This design was run with modified .lib files in place of the original ASAP7 PDK's. Gate delays, capacitances and power were changed (see the excerpt below), so these are not the results of the original ASAP7. The PDK's .lef, .gds and wire RC files are unchanged.

--- config.mk ---
export PLATFORM = asap7
export DESIGN_NAME = nibble_serial_adder
export DESIGN_NICKNAME = d
export VERILOG_FILES = /design/src/rtl/nibble_serial_adder_pkg.sv /design/src/rtl/add_nibble.sv /design/src/rtl/nibble_serial_adder.sv
export SDC_FILE = /design/constraint.sdc
export NUM_CORES = 1
export LEC_CHECK = 0
export ABC_AREA = 0
export ABC_CLOCK_PERIOD_IN_PS = 260
export BC_NLDM_LIB_FILES = /design/modified/asap7sc7p5t_AO_RVT_FF_nldm_211120.lib /design/modified/asap7sc7p5t_INVBUF_RVT_FF_nldm_220122.lib /design/modified/asap7sc7p5t_OA_RVT_FF_nldm_211120.lib /design/modified/asap7sc7p5t_SIMPLE_RVT_FF_nldm_211120.lib /design/modified/asap7sc7p5t_SEQ_RVT_FF_nldm_220123.lib
export BUFFER_PORTS_ARGS = -buffer_cell BUFx2_ASAP7_75t_R
export CORE_UTILIZATION = 40
export CORNER = BC
export DETAILED_ROUTE_END_ITERATION = 8
export GPL_TIMING_DRIVEN = 0
export PLACE_DENSITY = 0.62
export SYNTH_ARGS = -nofsm -noshare
export SYNTH_HDL_FRONTEND = slang
export SYNTH_SLANG_ARGS = --single-unit
--- constraint.sdc ---
# times in ps, capacitances in fF
create_clock -name clk -period 260 [get_ports clk]
set_input_delay 39 -clock clk [delete_from_list [all_inputs] [get_ports clk]]
set_output_delay 39 -clock clk [all_outputs]
set_load 2 [all_outputs]
--- src/rtl/nibble_serial_adder_pkg.sv ---
// Shared definitions for the nibble-serial adder: FSM state encoding and nibble width.
package nibble_serial_adder_pkg;

  localparam int NIB_W = 4;

  typedef enum logic [1:0] {
    IDLE = 2'd0,
    RUN  = 2'd1,
    DONE = 2'd2
  } state_t;

endpackage

--- src/rtl/add_nibble.sv ---
// Combinational 4-bit adder slice with carry in/out; the only adder in the serial datapath.
module add_nibble
  import nibble_serial_adder_pkg::*;
(
  input  logic [NIB_W-1:0] a,
  input  logic [NIB_W-1:0] b,
  input  logic             cin,
  output logic [NIB_W-1:0] res,
  output logic             cout
);

  assign {cout, res} = {1'b0, a} + {1'b0, b} + {{NIB_W{1'b0}}, cin};

endmodule

--- src/rtl/nibble_serial_adder.sv ---
// WIDTH-bit adder processing one nibble per clock, LSB first, with valid/ready on both sides.
// Optional macro ADDER_SUB_EN adds a `sub` input that turns the operation into a - b.
module nibble_serial_adder
  import nibble_serial_adder_pkg::*;
#(
  parameter int WIDTH = 16
) (
  input  logic             clk,
  input  logic             rst_n,
  input  logic             in_valid,
  output logic             in_ready,
  input  logic [WIDTH-1:0] a,
  input  logic [WIDTH-1:0] b,
  input  logic             cin,
`ifdef ADDER_SUB_EN
  input  logic             sub,
`endif
  output logic             out_valid,
  input  logic             out_ready,
  output logic [WIDTH-1:0] res,
  output logic             cout,
  output logic             busy
);

  localparam int NIB   = WIDTH / NIB_W;
  localparam int IDX_W = (NIB > 1) ? $clog2(NIB) : 1;

  state_t           state, state_nxt;
  logic [WIDTH-1:0] a_q, b_q, res_q;
  logic             carry, cout_q;
  logic [IDX_W-1:0] idx;
  logic [NIB_W-1:0] a_nib, b_nib, s_nib;
  logic             c_nib;
  logic             accept, last;
  logic [WIDTH-1:0] b_in;
  logic             c_in;

`ifdef ADDER_SUB_EN
  // Subtraction is a + ~b + 1, so the serial datapath is unchanged.
  assign b_in = sub ? ~b : b;
  assign c_in = sub ? 1'b1 : cin;
`else
  assign b_in = b;
  assign c_in = cin;
`endif

  assign in_ready  = (state == IDLE);
  assign busy      = !in_ready;
  assign out_valid = (state == DONE);
  assign res       = res_q;
  assign cout      = cout_q;
  assign accept    = in_valid && in_ready;
  assign last      = (idx == IDX_W'(NIB - 1));

  assign a_nib = a_q[idx*NIB_W +: NIB_W];
  assign b_nib = b_q[idx*NIB_W +: NIB_W];

  add_nibble u_add_nibble (
    .a    (a_nib),
    .b    (b_nib),
    .cin  (carry),
    .res  (s_nib),
    .cout (c_nib)
  );

  // NOTE: every output of a combinational block gets a default first, otherwise a latch is inferred.
  always_comb begin
    state_nxt = state;
    case (state)
      IDLE:    if (accept) state_nxt = RUN;
      RUN:     if (last) state_nxt = DONE;
      DONE:    if (out_ready) state_nxt = IDLE;
      default: state_nxt = IDLE;
    endcase
  end

  // NOTE: sequential state uses non-blocking assignments so all registers update from pre-edge values.
  always_ff @(posedge clk or negedge rst_n) begin
    if (!rst_n) state <= IDLE;
    else        state <= state_nxt;
  end

  always_ff @(posedge clk or negedge rst_n) begin
    if (!rst_n) begin
      a_q    <= '0;
      b_q    <= '0;
      res_q  <= '0;
      cout_q <= 1'b0;
      carry  <= 1'b0;
      idx    <= '0;
    end else begin
      if (accept) begin
        a_q   <= a;
        b_q   <= b_in;
        carry <= c_in;
        idx   <= '0;
        res_q <= '0;  // nibbles not yet computed read as zero during RUN
      end else if (state == RUN) begin
        res_q[idx*NIB_W +: NIB_W] <= s_nib;
        carry                     <= c_nib;
        if (last) begin
          cout_q <= c_nib;
          idx    <= '0;
        end else begin
          idx <= idx + 1'b1;
        end
      end
    end
  end

endmodule

--- asap7_excerpts/config.mk ---
# Excerpt of asap7/config.mk
# The design's config.mk overrides what is set with ?=.
export DONT_USE_CELLS          = *x1p*_ASAP7* *xp*_ASAP7*
export DONT_USE_CELLS          += SDF* ICG*
export PLACE_DENSITY ?= 0.60
export MIN_ROUTING_LAYER       ?= M2
export MIN_CLK_ROUTING_LAYER   ?= M4
export MAX_ROUTING_LAYER       ?= M7
--- asap7_excerpts/tech.lef ---
# Excerpt of asap7/lef/asap7_tech_1x_201209.lef
LAYER M1
  TYPE ROUTING ;
  DIRECTION VERTICAL ;
  PITCH 0.036 ;
  WIDTH 0.018 ;
END M1
LAYER M2
  TYPE ROUTING ;
  DIRECTION HORIZONTAL ;
  WIDTH 0.018 ;
  PITCH 0.045 0.036 ;
END M2
LAYER M3
  TYPE ROUTING ;
  DIRECTION VERTICAL ;
  PITCH 0.036 ;
  WIDTH 0.018 ;
END M3
LAYER M4
  TYPE ROUTING ;
  DIRECTION HORIZONTAL ;
  PITCH 0.048 ;
  WIDTH 0.024 ;
END M4
LAYER M5
  TYPE ROUTING ;
  DIRECTION VERTICAL ;
  PITCH 0.048 ;
  WIDTH 0.024 ;
END M5
LAYER M6
  TYPE ROUTING ;
  DIRECTION HORIZONTAL ;
  PITCH 0.064 ;
  WIDTH 0.032 ;
END M6
LAYER M7
  TYPE ROUTING ;
  DIRECTION VERTICAL ;
  PITCH 0.064 ;
  WIDTH 0.032 ;
  TYPE ROUTING ;
  DIRECTION VERTICAL ;
END M7
# Excerpt of asap7/lef/asap7sc7p5t_28_R_1x_220121a.lef
SITE asap7sc7p5t
  CLASS CORE ;
  SIZE 0.054 BY 0.270 ;
END asap7sc7p5t
--- asap7_excerpts/setRC.tcl ---
# Excerpt of asap7/setRC.tcl
# kohm/um and fF/um, for estimates until the routed wires are extracted.
set_layer_rc -layer M2 -resistance 4.62311E-02 -capacitance 1.84542E-01
set_layer_rc -layer M3 -resistance 3.63251E-02 -capacitance 1.53955E-01
set_layer_rc -layer M4 -resistance 2.03083E-02 -capacitance 1.89434E-01
set_layer_rc -layer M5 -resistance 1.93005E-02 -capacitance 1.71593E-01
set_layer_rc -layer M6 -resistance 1.18619E-02 -capacitance 1.76146E-01
set_layer_rc -layer M7 -resistance 1.25311E-02 -capacitance 1.47030E-01
set_wire_rc -signal -resistance 3.23151E-02 -capacitance 1.73323E-01
set_wire_rc -clock -resistance 5.13971E-02 -capacitance 1.44549E-01
--- asap7_excerpts/modified/cells.lib ---
/* modified .lib (not the original values) */
/* An excerpt, not the whole library; the values are the modified ones that the flow read. Cells:
   for some kinds of gate, the type with the most instances after synthesis (run 1). It also covers
   part of the worst setup path after layout (run 1). Some of that path's arcs have their delay
   table, with only the index points near the path's slews and loads. Where several tables fit an
   arc's edges, the slowest sets its delay; tables that set no delay on this path are left out. The
   other tables are samples, cut to their first index points. All files have the units and
   conditions of the first. Everything else is left out. */
/* /design/modified/asap7sc7p5t_AO_RVT_FF_nldm_211120.lib (modified) */
library (asap7sc7p5t_AO_RVT_FF_nldm_211120) {
  delay_model : table_lookup;
  capacitive_load_unit (1,ff);
  leakage_power_unit : "1pW";
  time_unit : "1ps";
  voltage_unit : "1V";
  input_threshold_pct_fall : 50;
  input_threshold_pct_rise : 50;
  nom_voltage : 0.77;
  output_threshold_pct_fall : 50;
  output_threshold_pct_rise : 50;
  slew_lower_threshold_pct_fall : 10;
  slew_lower_threshold_pct_rise : 10;
  slew_upper_threshold_pct_fall : 90;
  slew_upper_threshold_pct_rise : 90;
  lu_table_template (delay_template_7x7_x1) {
    variable_1 : input_net_transition;
    variable_2 : total_output_net_capacitance;
  }
  power_lut_template (power_template_7x7_x1) {
    variable_1 : input_transition_time;
    variable_2 : total_output_net_capacitance;
  }
  cell (AO21x1_ASAP7_75t_R) {
    area : 0.08748;
    leakage_power () {
      value : 168.131;
    }
    pin (Y) {
      direction : output;
      function : "(A1 * A2) + (B)";
      internal_power () {
        related_pin : "B";
        when : "(!A1 * !A2)";
        rise_power (power_template_7x7_x1) {
          index_1 ("5, 10, 20");
          index_2 ("0.72, 1.44");
          values ( \
            "0.139511, 0.146074", \
            "0.132812, 0.138212", \
            "0.12889, 0.133785" \
          );
        }
      }
    }
    pin (A1) {
      direction : input;
      capacitance : 0.489806;
    }
    pin (A2) {
      direction : input;
      capacitance : 0.500997;
    }
    pin (B) {
      direction : input;
      capacitance : 0.501226;
    }
  }
  cell (AO221x1_ASAP7_75t_R) {
    area : 0.1458;
    pin (Y) {
      direction : output;
      function : "(A1 * A2) + (B1 * B2) + (C)";
      timing () {
        related_pin : "B2";
        timing_sense : positive_unate;
        timing_type : combinational;
        when : "(A1 * !A2 * B1 * !C)";
        cell_rise (delay_template_7x7_x1) {
          index_1 ("5, 10, 20");
          index_2 ("0.72, 1.44");
          values ( \
            "11.9132, 13.7624", \
            "12.5375, 14.3827", \
            "13.7839, 15.6182" \
          );
        }
      }
    }
    pin (A1) {
      direction : input;
      capacitance : 0.414274;
    }
    pin (A2) {
      direction : input;
      capacitance : 0.387267;
    }
    pin (B1) {
      direction : input;
      capacitance : 0.450644;
    }
    pin (B2) {
      direction : input;
      capacitance : 0.424693;
    }
    pin (C) {
      direction : input;
      capacitance : 0.422185;
    }
  }
}
/* /design/modified/asap7sc7p5t_INVBUF_RVT_FF_nldm_220122.lib (modified) */
library (asap7sc7p5t_INVBUF_RVT_FF_nldm_211120) {
  lu_table_template (delay_template_7x7_x1) {
    variable_1 : input_net_transition;
    variable_2 : total_output_net_capacitance;
  }
  cell (BUFx2_ASAP7_75t_R) {
    area : 0.0729;
    leakage_power () {
      value : 162.65;
    }
    pin (Y) {
      direction : output;
      function : "A";
      timing () {
        related_pin : "A";
        timing_sense : positive_unate;
        timing_type : combinational;
        cell_fall (delay_template_7x7_x1) {
          index_1 ("5, 10, 20");
          index_2 ("5.76, 11.52");
          values ( \
            "15.1484, 20.5631", \
            "16.4044, 21.8175", \
            "18.8513, 24.2315" \
          );
        }
      }
    }
    pin (A) {
      direction : input;
      capacitance : 0.55396;
    }
  }
  cell (INVx1_ASAP7_75t_R) {
    area : 0.04374;
    leakage_power () {
      value : 47.6197;
    }
    pin (Y) {
      direction : output;
      function : "!A";
      timing () {
        related_pin : "A";
        timing_sense : negative_unate;
        timing_type : combinational;
        cell_fall (delay_template_7x7_x1) {
          index_1 ("5, 10, 20, 40");
          index_2 ("0.72, 1.44, 2.88");
          values ( \
            "2.86307, 3.89106, 5.9349", \
            "3.60536, 4.84139, 6.93552", \
            "4.53925, 6.19772, 8.75893", \
            "5.70412, 7.94019, 11.4035" \
          );
        }
      }
    }
    pin (A) {
      direction : input;
      capacitance : 0.519624;
    }
  }
}
/* /design/modified/asap7sc7p5t_OA_RVT_FF_nldm_211120.lib (modified) */
library (asap7sc7p5t_OA_RVT_FF_nldm_211120) {
  lu_table_template (delay_template_7x7_x1) {
    variable_1 : input_net_transition;
    variable_2 : total_output_net_capacitance;
  }
  cell (OA211x2_ASAP7_75t_R) {
    area : 0.11664;
    leakage_power () {
      value : 132.943;
    }
    pin (Y) {
      direction : output;
      function : "(A1 * B * C) + (A2 * B * C)";
    }
    pin (A1) {
      direction : input;
      capacitance : 0.38964;
    }
    pin (A2) {
      direction : input;
      capacitance : 0.410702;
    }
    pin (B) {
      direction : input;
      capacitance : 0.314652;
    }
    pin (C) {
      direction : input;
      capacitance : 0.322028;
    }
  }
  cell (OA21x2_ASAP7_75t_R) {
    area : 0.10206;
    pin (Y) {
      direction : output;
      function : "(A1 * B) + (A2 * B)";
      timing () {
        related_pin : "B";
        timing_sense : positive_unate;
        timing_type : combinational;
        when : "(A1 * !A2)";
        cell_fall (delay_template_7x7_x1) {
          index_1 ("5, 10");
          index_2 ("1.44, 2.88");
          values ( \
            "10.9715, 12.875", \
            "12.4267, 14.3312" \
          );
        }
      }
    }
    pin (A1) {
      direction : input;
      capacitance : 0.445217;
    }
    pin (A2) {
      direction : input;
      capacitance : 0.466913;
    }
    pin (B) {
      direction : input;
      capacitance : 0.458151;
    }
  }
}
/* /design/modified/asap7sc7p5t_SIMPLE_RVT_FF_nldm_211120.lib (modified) */
library (asap7sc7p5t_SIMPLE_RVT_FF_nldm_250407) {
  lu_table_template (delay_template_7x7) {
    variable_1 : input_net_transition;
    variable_2 : total_output_net_capacitance;
  }
  power_lut_template (power_template_7x7) {
    variable_1 : input_transition_time;
    variable_2 : total_output_net_capacitance;
  }
  cell (AND2x2_ASAP7_75t_R) {
    area : 0.08748;
    cell_leakage_power : 196.487;
    leakage_power () {
      value : 196.487;
    }
    pin (Y) {
      direction : output;
      function : "(A * B)";
      timing () {
        related_pin : "A";
        timing_sense : positive_unate;
        timing_type : combinational;
        cell_rise (delay_template_7x7) {
          index_1 ("5, 10, 20");
          index_2 ("1.44, 2.88");
          values ( \
            "9.67547, 11.3322", \
            "10.3213, 11.9764", \
            "11.4738, 13.1378" \
          );
        }
      }
    }
    pin (A) {
      direction : input;
      capacitance : 0.41849;
    }
    pin (B) {
      direction : input;
      capacitance : 0.426988;
    }
  }
  cell (FAx1_ASAP7_75t_R) {
    area : 0.20412;
    cell_leakage_power : 186.15;
    leakage_power () {
      value : 186.15;
    }
    pin (CON) {
      direction : output;
      function : "(!A * !B) + (!A * !CI) + (!B * !CI)";
    }
    pin (SN) {
      direction : output;
      function : "(A * B * !CI) + (A * !B * CI) + (!A * B * CI) + (!A * !B * !CI)";
    }
    pin (A) {
      direction : input;
      capacitance : 1.96155;
    }
    pin (B) {
      direction : input;
      capacitance : 2.1523;
    }
    pin (CI) {
      direction : input;
      capacitance : 1.58524;
    }
  }
  cell (MAJx2_ASAP7_75t_R) {
    area : 0.13122;
    pin (Y) {
      direction : output;
      function : "(A * B) + (A * C) + (B * C)";
      timing () {
        related_pin : "A";
        timing_sense : positive_unate;
        timing_type : combinational;
        when : "(!B * C)";
        cell_rise (delay_template_7x7) {
          index_1 ("20, 40");
          index_2 ("1.44, 2.88");
          values ( \
            "17.9182, 20.1104", \
            "21.4407, 23.6547" \
          );
        }
      }
    }
    pin (A) {
      direction : input;
      capacitance : 0.633685;
    }
    pin (B) {
      direction : input;
      capacitance : 1.20067;
    }
    pin (C) {
      direction : input;
      capacitance : 1.03398;
    }
  }
  cell (NAND2x1_ASAP7_75t_R) {
    area : 0.08748;
    cell_leakage_power : 89.818;
    leakage_power () {
      value : 89.818;
    }
    pin (Y) {
      direction : output;
      function : "(!A) + (!B)";
      timing () {
        related_pin : "A";
        timing_sense : negative_unate;
        timing_type : combinational;
        cell_rise (delay_template_7x7) {
          index_1 ("5, 10, 20");
          index_2 ("0.72, 1.44, 2.88");
          values ( \
            "5.50601, 6.92761, 9.691", \
            "6.66973, 8.09982, 10.882", \
            "8.72895, 10.4305, 13.3224" \
          );
        }
      }
    }
    pin (A) {
      direction : input;
      capacitance : 0.884764;
    }
    pin (B) {
      direction : input;
      capacitance : 0.886051;
    }
  }
  cell (NOR2x1_ASAP7_75t_R) {
    area : 0.08748;
    cell_leakage_power : 68.3506;
    leakage_power () {
      value : 68.3506;
    }
    pin (Y) {
      direction : output;
      function : "(!A * !B)";
      timing () {
        related_pin : "A";
        timing_sense : negative_unate;
        timing_type : combinational;
        cell_rise (delay_template_7x7) {
          index_1 ("5, 10");
          index_2 ("0.72, 1.44");
          values ( \
            "5.49154, 7.02048", \
            "6.47794, 8.05568" \
          );
        }
      }
      internal_power () {
        related_pin : "B";
        rise_power (power_template_7x7) {
          index_1 ("5, 10, 20");
          index_2 ("0.72, 1.44, 2.88");
          values ( \
            "0.507016, 0.518733, 0.528157", \
            "0.493989, 0.503706, 0.516511", \
            "0.491687, 0.496617, 0.504784" \
          );
        }
      }
    }
    pin (A) {
      direction : input;
      capacitance : 1.13302;
    }
    pin (B) {
      direction : input;
      capacitance : 1.14836;
    }
  }
  cell (OR3x1_ASAP7_75t_R) {
    area : 0.08748;
    cell_leakage_power : 130.324;
    leakage_power () {
      value : 130.324;
    }
    pin (Y) {
      direction : output;
      function : "(A) + (B) + (C)";
      timing () {
        related_pin : "A";
        timing_sense : positive_unate;
        timing_type : combinational;
        cell_rise (delay_template_7x7) {
          index_1 ("5, 10, 20");
          index_2 ("0.72, 1.44, 2.88");
          values ( \
            "5.5919, 6.75702, 8.94085", \
            "6.37963, 7.54622, 9.73426", \
            "7.45562, 8.63901, 10.857" \
          );
        }
      }
    }
    pin (A) {
      direction : input;
      capacitance : 0.496808;
    }
    pin (B) {
      direction : input;
      capacitance : 0.466022;
    }
    pin (C) {
      direction : input;
      capacitance : 0.491164;
    }
  }
  cell (TIEHIx1_ASAP7_75t_R) {
    area : 0.04374;
    cell_leakage_power : 1.38375;
    leakage_power () {
      value : 1.38375;
    }
    pin (H) {
      direction : output;
      function : "1";
    }
  }
  cell (XNOR2x2_ASAP7_75t_R) {
    area : 0.16038;
    cell_leakage_power : 189.869;
    leakage_power () {
      value : 189.869;
    }
    pin (Y) {
      direction : output;
      function : "(A * B) + (!A * !B)";
      timing () {
        related_pin : "A";
        timing_sense : non_unate;
        timing_type : combinational;
        cell_rise (delay_template_7x7) {
          index_1 ("5, 10");
          index_2 ("1.44, 2.88, 5.76");
          values ( \
            "12.6485, 14.0316, 16.5148", \
            "13.3533, 14.7397, 17.2204" \
          );
        }
      }
    }
    pin (A) {
      direction : input;
      capacitance : 0.941549;
    }
    pin (B) {
      direction : input;
      capacitance : 0.882476;
    }
  }
}
/* /design/modified/asap7sc7p5t_SEQ_RVT_FF_nldm_220123.lib (modified) */
library (asap7sc7p5t_SEQ_RVT_FF_nldm_220123) {
  lu_table_template (delay_template_7x7) {
    variable_1 : input_net_transition;
    variable_2 : total_output_net_capacitance;
  }
  power_lut_template (passive_power_template_7x1) {
    variable_1 : input_transition_time;
  }
  cell (DFFASRHQNx1_ASAP7_75t_R) {
    area : 0.37908;
    leakage_power () {
      value : 337.488;
    }
    pin (QN) {
      direction : output;
      function : "IQN";
      timing () {
        related_pin : "CLK";
        timing_sense : non_unate;
        timing_type : rising_edge;
        cell_fall (delay_template_7x7) {
          index_1 ("20, 40");
          index_2 ("5.76, 11.52, 23.04");
          values ( \
            "40.6891, 51.0959, 69.6572", \
            "43.4665, 53.8797, 72.4639" \
          );
        }
      }
    }
    pin (CLK) {
      direction : input;
      capacitance : 0.347175;
      internal_power () {
        when : "(!D * !RESETN * !SETN * !QN)";
        rise_power (passive_power_template_7x1) {
          index_1 ("5, 10, 20");
          values ( \
            "0.237495, 0.234059, 0.23073" \
          );
        }
      }
    }
    pin (D) {
      direction : input;
      capacitance : 0.430166;
    }
    pin (RESETN) {
      direction : input;
      capacitance : 0.554007;
    }
    pin (SETN) {
      direction : input;
      capacitance : 0.803477;
    }
    ff (IQN,IQNN) {
      clear : "!SETN";
      clocked_on : "CLK";
      next_state : "!D";
      preset : "!RESETN";
    }
  }
}
(results with the modified .lib)
# The excerpt's cells in the synthesized netlist (run 1)

Instances and area:

| cell type        | number | area of all instances (um^2) |
|---|---|---|
| DFFASRHQNx1      | 54     | 20.470 |
| AO21x1           | 50     | 4.374 |
| INVx1            | 45     | 1.968 |
| NOR2x1           | 24     | 2.100 |
| AND2x2           | 19     | 1.662 |
| NAND2x1          | 15     | 1.312 |
| OA211x2          | 12     | 1.400 |
| BUFx2            | 11     | 0.802 |
| OR3x1            | 10     | 0.875 |
| OA21x2           | 3      | 0.306 |
| FAx1             | 2      | 0.408 |
| XNOR2x2          | 2      | 0.321 |
| MAJx2            | 2      | 0.262 |
| AO221x1          | 1      | 0.146 |
| TIEHIx1          | 1      | 0.044 |
| other types (10) | 36     | 4.053 |
| all cells        | 287    | 40.503 |

# Slew, load and delay along the final worst setup path (run 1)

Extracted parasitics: loads include the wires, and delays are computed at the effective capacitance, not at the whole load.

Path kind: register -> register
Clock arrival at the launching flip-flop: 30.4 ps

Arcs:

| cell type   | arc       | edge in and out | input wire delay (ps) | slew at the input (ps) | load capacitance (fF) | arc delay (ps) |
|---|---|---|---|---|---|---|
| DFFASRHQNx1 | CLK -> QN | rise -> fall    | 0.0                   | 21.2                   | 6.95                  | 42.1 |
| BUFx6f      | A -> Y    | fall -> fall    | 2.0                   | 33.7                   | 8.40                  | 17.3 |
| BUFx4f      | A -> Y    | fall -> fall    | 0.3                   | 9.3                    | 5.76                  | 12.7 |
| BUFx2       | A -> Y    | fall -> fall    | 0.2                   | 8.5                    | 8.03                  | 17.5 |
| NAND2x1     | A -> Y    | fall -> rise    | 0.9                   | 19.5                   | 0.43                  | 7.9 |
| OA211x2     | B -> Y    | rise -> rise    | 0.0                   | 7.9                    | 0.64                  | 16.7 |
| INVx1       | A -> Y    | rise -> fall    | 0.0                   | 6.9                    | 0.51                  | 2.8 |
| OA21x2      | B -> Y    | fall -> fall    | 0.0                   | 2.9                    | 2.44                  | 11.6 |
| FAx1        | B -> CON  | fall -> rise    | 0.2                   | 9.6                    | 1.78                  | 18.5 |
| INVx1       | A -> Y    | rise -> fall    | 0.1                   | 30.6                   | 1.97                  | 8.2 |
| FAx1        | A -> CON  | fall -> rise    | 0.0                   | 10.5                   | 1.76                  | 17.8 |
| MAJx2       | A -> Y    | rise -> rise    | 0.1                   | 29.6                   | 1.13                  | 19.1 |
| MAJx2       | C -> Y    | rise -> rise    | 0.1                   | 7.3                    | 1.55                  | 15.1 |
| AO221x1     | B2 -> Y   | rise -> rise    | 0.2                   | 8.0                    | 0.68                  | 12.2 |
| BUFx3       | A -> Y    | rise -> rise    | 0.0                   | 6.7                    | 0.48                  | 8.6 |

Data arrival time: 262.7 ps
Data required time: 282.6 ps
Slack: 19.8 ps

(results with the modified .lib)
==> summary.txt, run 1 <==
Clock network
  • Post-CTS sizing: 0
  • Clock-pin slew on the worst setup and hold paths: 21 ps
  • CTS sink cnt: 54
  • Clock latency on the worst-skew pair: 30 ps
  • CTS Buf Count: 5
  • Setup bufs post-CTS: 0
  • Root Buffer: BUFx2
  • Hold_buf cts: 0
  • H-tree levels: 2
  • CTS tree: built
  • Max Root-Sink Buffers: 2

Critical path
  • RR Startpoint: idx[1]
  • CP peak stage delay: 42 ps
  • Critical path's top delay family: adder cells
  • Crit path buffers/inverters: 6
  • Setup crit start: idx[1]
  • RR Endpoint: carry
  • Critical Path AT: 263 ps
  • R2r worst-path depth: 14
  • Crit Path Class: reg2reg
  • Flop-to-flop setup slack: 20 ps
  • Crit. End Element: flip-flop
  • Required @ worst endpoint: 283 ps
  • Crit path capture: carry
  • Crit-path max FO: 10
  • Critical Path Source Type: flip-flop
  • CP Depth: 14
  • Crit path cell chain: BUFx6f > BUFx4f > BUFx2 > NAND2x1 > OA211x2 > INVx1 > OA21x2 > FAx1 > INVx1 > FAx1 > MAJx2 > MAJx2 > AO221x1 > BUFx3
  • Crit-path slowest cell: DFFASRHQNx1

STA
  • Max_slew headroom: 65.3%
  • WHS: 16.0 ps
  • Clock skew: 3.14 ps
  • Final min period: 240 ps
  • Endpoints failing hold: 0
  • Fmax: 4160 MHz
  • Post-route setup TNS: 0 ps
  • RSZ-0062 raised after global routing: false
  • Worst-Margin Slew: 111 ps
  • Final period utilization: 92.4%
  • Setup violators final: 0
  • Pins Over Slew Limit: 0

Job
  • Max_cap viols: 0

Routing
  • Initial drt markers: 40
  • Drt wl/cell: 1.66 µm
  • Vias: 2,792
  • Via density per instance: 5.87
  • WL final: 788 µm
  • Drt pass-1 iters: 2
  • DR DRC count: 0
  • Post-route ant nets: 0

Pwr
  • Power per cell area: 33,400 nW/µm²
  • Worst vdd rail ir drop: 8510 µV
  • Pleak: 41.3 nW

Synthesis
  • Avg Inst Size Synth: 0.141 µm²
  • Yosys top cell area share: 50.5%
  • Main synth FF type: DFFASRHQNx1
  • Cell type with the largest total area after synthesis: DFFASRHQNx1
  • Count leader, synth: DFFASRHQNx1
  • Synthesis Warnings: 1
  • Seq/Total Area, Yosys: 50.5%
  • Cell variety after synth: 25
  • #FFs+latches synth: 54
  • Commonest cells post-synth: DFFASRHQNx1 (54), AO21x1 (50), INVx1 (45)
  • Top post-synthesis cells by area: DFFASRHQNx1 (51%), AO21x1 (11%), NOR2x1 (5.2%), INVx1 (4.9%), AND2x2 (4.1%)
  • Ys async rst share: 100%
  • Mapped cell area: 40.5 µm²
  • Synth Instances: 287

Place
  • Final HPWL from detailed placement: 606 µm
  • PortBufs: 56
  • Placer Congestion: 0.536

Finish
  • Antenna Cells: 0
  • Layout net count: 442
  • Fraction of layout cells with a size suffix above 1: 31.7%
  • Area grow syn2layout: 22.8%

Global route
  • All-Layer GR Usage: 6.77%
  • GRT Residual Overflow: 0
  • Vias in the first global route: 2,650
  • First-pass GRT wire length: 1270 µm
  • Pin count of the biggest net entering global routing: 55

Floorplan
  • Rows: 36
  • Die ar.: 145 µm²
  • # IOs: 57
  • Starting density of the core: 41.7%
  • Chip Height: 12.1 µm
  • Die Wd: 12.1 µm
  • Core Area: 97.1 µm²

Hold path
  • Hold crit path type: in2reg

Outcome
  • Status: finished, final reports clean
## final cells by class
cell class / count / area [µm²]
repair buffers: 56 / 4.08
plain buffers: 14 / 1.15
clock buffers: 8 / 0.714
tie cells: 54 / 2.36
fillers: 556 / 47.4
well taps: 72 / 2.10
multi-input cells: 173 / 16.9
flip-flops and latches: 54 / 20.5
inverters: 45 / 1.97
## power by group
group	total [mW]	switching [mW]	internal, mW
clock network	0.139	0.0740	0.0653
registers	0.440	0.0870	0.353
logic	1.08	0.509	0.571
## state kept, by name (all words and copies together) (netlist names)
signal  flops
state       2
idx         2
res        16
a_q        16
b_q        16
cout        1
carry       1
## layer usage
metal / up-vias / routed length [µm] / global-route usage (%)
M7: - / 0 / 0
M4: 34 / 67 / 2.28
M3: 133 / 388 / 13.7
M6: 0 / 0 / 0
M5: 0 / 32 / 2.24
M1: 1098 / - / -
M2: 1527 / 298 / 14.9
## layout by cell type (no fill, tap or decap), types with 4 or more instances in the layout
| master | netlist | final |
|---|---|---|
| OR3x1 | 10 | 10 |
| TIEHIx1 | 1 | 54 |
| AND2x2 | 19 | 19 |
| AND3x1 | 14 | 14 |
| AO31x2 | 4 | 4 |
| OA211x2 | 12 | 12 |
| INVx1 | 45 | 45 |
| AO21x1 | 50 | 50 |
| OAI21x1 | 4 | 4 |
| NAND2x1 | 15 | 15 |
| NOR2x1 | 24 | 24 |
| BUFx2 | 11 | 72 |
| DFFASRHQNx1 | 54 | 54 |
| OR2x2 | 7 | 7 |
## worst min-delay path by stage
stage	startpoint	endpoint	slack [ps]	cells after the start
2_1_floorplan	rst_n	a_q[0]	28	0
3_3_place_gp	b_q[14]	b_q[14]	29	2
3_5_place_dp	b_q[8]	b_q[8]	29	2
4_1_cts	b[0]	b_q[0]	16	2
5_1_grt	b[0]	b_q[0]	14	2
6_report	b[0]	b_q[0]	16	2
## cell families after synthesis
logic type | share of synthesized area, %
AND/OR/NAND/NOR | 20.0
AO/OA/AOI/OAI | 18.8
buffers and inverters | 7.70
flip-flops | 50.5
adder cells (fa/ha/maj) | 1.66
XOR/XNOR | 1.19
other | 0.108
## metrics by stage
stage               cell area [µm²]  utilization [%]  worst slack (ps)  instances  power [mW]
finish                         49.7             51.2              19.8        476        1.66
global route                   49.7             51.2              12.1        476        1.74
CTS                            49.7             51.2              21.5        476        1.67
detailed placement             49.0             50.5              23.7        468        1.53
global placement               49.0             50.5              23.9        468        1.52
floorplan                      42.8                -              40.2        340        1.34
(Power assumes the default switching activity.)
==> run 2, diff against run 1 <==
--- a/config.mk
+++ b/config.mk
@@ -11,6 +11,7 @@
 export BUFFER_PORTS_ARGS = -buffer_cell BUFx2_ASAP7_75t_R
 export CORE_UTILIZATION = 40
 export CORNER = BC
+export CTS_BUF_LIST = BUFx4_ASAP7_75t_R BUFx8_ASAP7_75t_R
 export DETAILED_ROUTE_END_ITERATION = 8
 export GPL_TIMING_DRIVEN = 0
 export PLACE_DENSITY = 0.62
(results with the modified .lib)
==> run 2 against run 1 <==
Net effect:
- clock power increased by 11%
- critical path type unchanged
- clock-buffer cell count unchanged
- largest cell class unchanged
- critical endpoint is now res[1]
- core utilization increased by 0.11 points
- flip-flop and latch count unchanged
- die area unchanged
- global-route usage about the same
- non-clock buffer count unchanged
- sequential share of layout area decreased by 0.084 points
- routed wire length increased by 0.25%
- worst hold slack got worse by 1.4 ps
- power increased by 0.96%
==> summary.txt, run 2 (synthesis gave the netlist of run 1 again) <==
Critical path
  • Flop-to-flop setup slack: 21 ps
  • Crit-path slowest cell: FAx1
  • Crit-path max FO: 10
  • Critical Path AT: 268 ps
  • Required @ worst endpoint: 289 ps
  • Crit Path Class: reg2reg
  • R2r worst-path depth: 11
  • Crit. End Element: flip-flop
  • RR Endpoint: res[1]
  • Crit path cell chain: BUFx6f > BUFx4f > BUFx2 > NAND2x1 > OA211x2 > INVx1 > OA21x2 > FAx1 > INVx1 > FAx1 > AO21x1
  • Critical Path Source Type: flip-flop
  • CP peak stage delay: 57 ps
  • RR Startpoint: idx[1]

Clock network
  • H-tree levels: 2
  • Hold_buf cts: 0
  • Max Root-Sink Buffers: 2
  • Clock latency on the worst-skew pair: 33 ps
  • Setup bufs post-CTS: 0
  • Post-CTS sizing: 0
  • CTS Buf Count: 5
  • CTS sink cnt: 54
  • Clock-pin slew on the worst setup and hold paths: 15 ps
  • CTS tree: built
  • Root Buffer: BUFx4

Floorplan
  • Die ar.: 145 µm²
  • Rows: 36
  • Starting density of the core: 41.7%
  • Core Area: 97.1 µm²
  • Chip Height: 12.1 µm
  • # IOs: 57
  • Die Wd: 12.1 µm

STA
  • Fmax: 4180 MHz
  • RSZ-0062 raised after global routing: false
  • Endpoints failing hold: 0
  • Max_slew headroom: 67.4%
  • Final min period: 239 ps
  • Worst-Margin Slew: 104 ps
  • Pins Over Slew Limit: 0
  • Post-route setup TNS: 0 ps
  • Setup violators final: 0
  • Clock skew: 2.40 ps
  • Final period utilization: 92.0%

Finish
  • Layout net count: 442
  • Fraction of layout cells with a size suffix above 1: 31.7%
  • Commonest non-fill, non-tap cells in the layout: BUFx2 (67), DFFASRHQNx1 (54), TIEHIx1 (54)
  • Leading cell type in the layout, fill and taps excluded: BUFx2
  • Antenna Cells: 0
  • Area grow syn2layout: 23.0%

Global route
  • All-Layer GR Usage: 6.72%
  • First-pass GRT wire length: 1260 µm
  • GRT Residual Overflow: 0
  • Vias in the first global route: 2,642
  • Pin count of the biggest net entering global routing: 55

Routing
  • Initial drt markers: 52
  • Vias: 2,816
  • Post-route ant nets: 0
  • WL final: 790 µm
  • DR DRC count: 0
  • Drt pass-1 iters: 4
  • Via density per instance: 5.92
  • Drt wl/cell: 1.66 µm

Hold path
  • WHS Path Cells: 2
  • Hold_sp: b[0]
  • WHS Endpoint: b_q[0]
  • Hold crit path type: in2reg

Place
  • Placer Congestion: 0.536
  • PortBufs: 56
  • Final HPWL from detailed placement: 606 µm

Pwr
  • Worst vdd rail ir drop: 8640 µV
  • Power consumption: 1.68 mW
  • Pleak: 41.5 nW
  • Power per cell area: 33,600 nW/µm²

Job
  • Max_cap viols: 0

Outcome
  • Status: finished, final reports clean
==> run 2: through the flow <==
stage	hold WS, ps	std cells	setup WS [ps]	util [%]	cell area, µm²
6_report	14.6	476	20.7	51.3	49.8
5_1_grt	14.0	476	12.4	51.3	49.8
2_1_floorplan	27.7	340	40.2	-	42.8
3_5_place_dp	29.2	468	23.7	50.5	49.0
3_3_place_gp	29.5	468	23.9	50.5	49.0
4_1_cts	15.2	476	22.1	51.3	49.8
==> run 2: worst max path at each step <==
stage | to | slack (ps) | startpoint
floorplan | carry | 40 | idx[1]
global placement | carry | 24 | idx[1]
detailed placement | carry | 24 | idx[1]
CTS | carry | 22 | idx[1]
global route | carry | 12 | idx[1]
finish | res[1] | 21 | idx[1]
==> run 2: cell type report <==
cell class | instances | area (µm²)
well taps | 72 | 2.10
plain buffers | 14 | 1.15
inverters | 45 | 1.97
tie cells | 54 | 2.36
flip-flops and latches | 54 | 20.5
fillers | 551 | 47.3
multi-input cells | 173 | 16.9
repair buffers | 56 | 4.08
clock buffers | 8 | 0.816
==> run 2: where the power goes <==
group	switching (mW)	internal, mW
registers	0.0868	0.355
clock network	0.0739	0.0801
logic	0.509	0.571
==> run 2: critical path: cells and delay by family (launching register included) <==
family / cells / cell delay, ps
compound gates: 3 / 56
fa+ha+maj: 2 / 73
buf+inv: 5 / 58
flops: 1 / 41
simple gates: 1 / 5
==> run 2: per-layer routing <==
metal	GRT usage [%]	routed length, µm
M2	14.9	298
M3	13.6	393
M4	2.28	69
M5	1.99	29
M6	0	0
M7	0	0
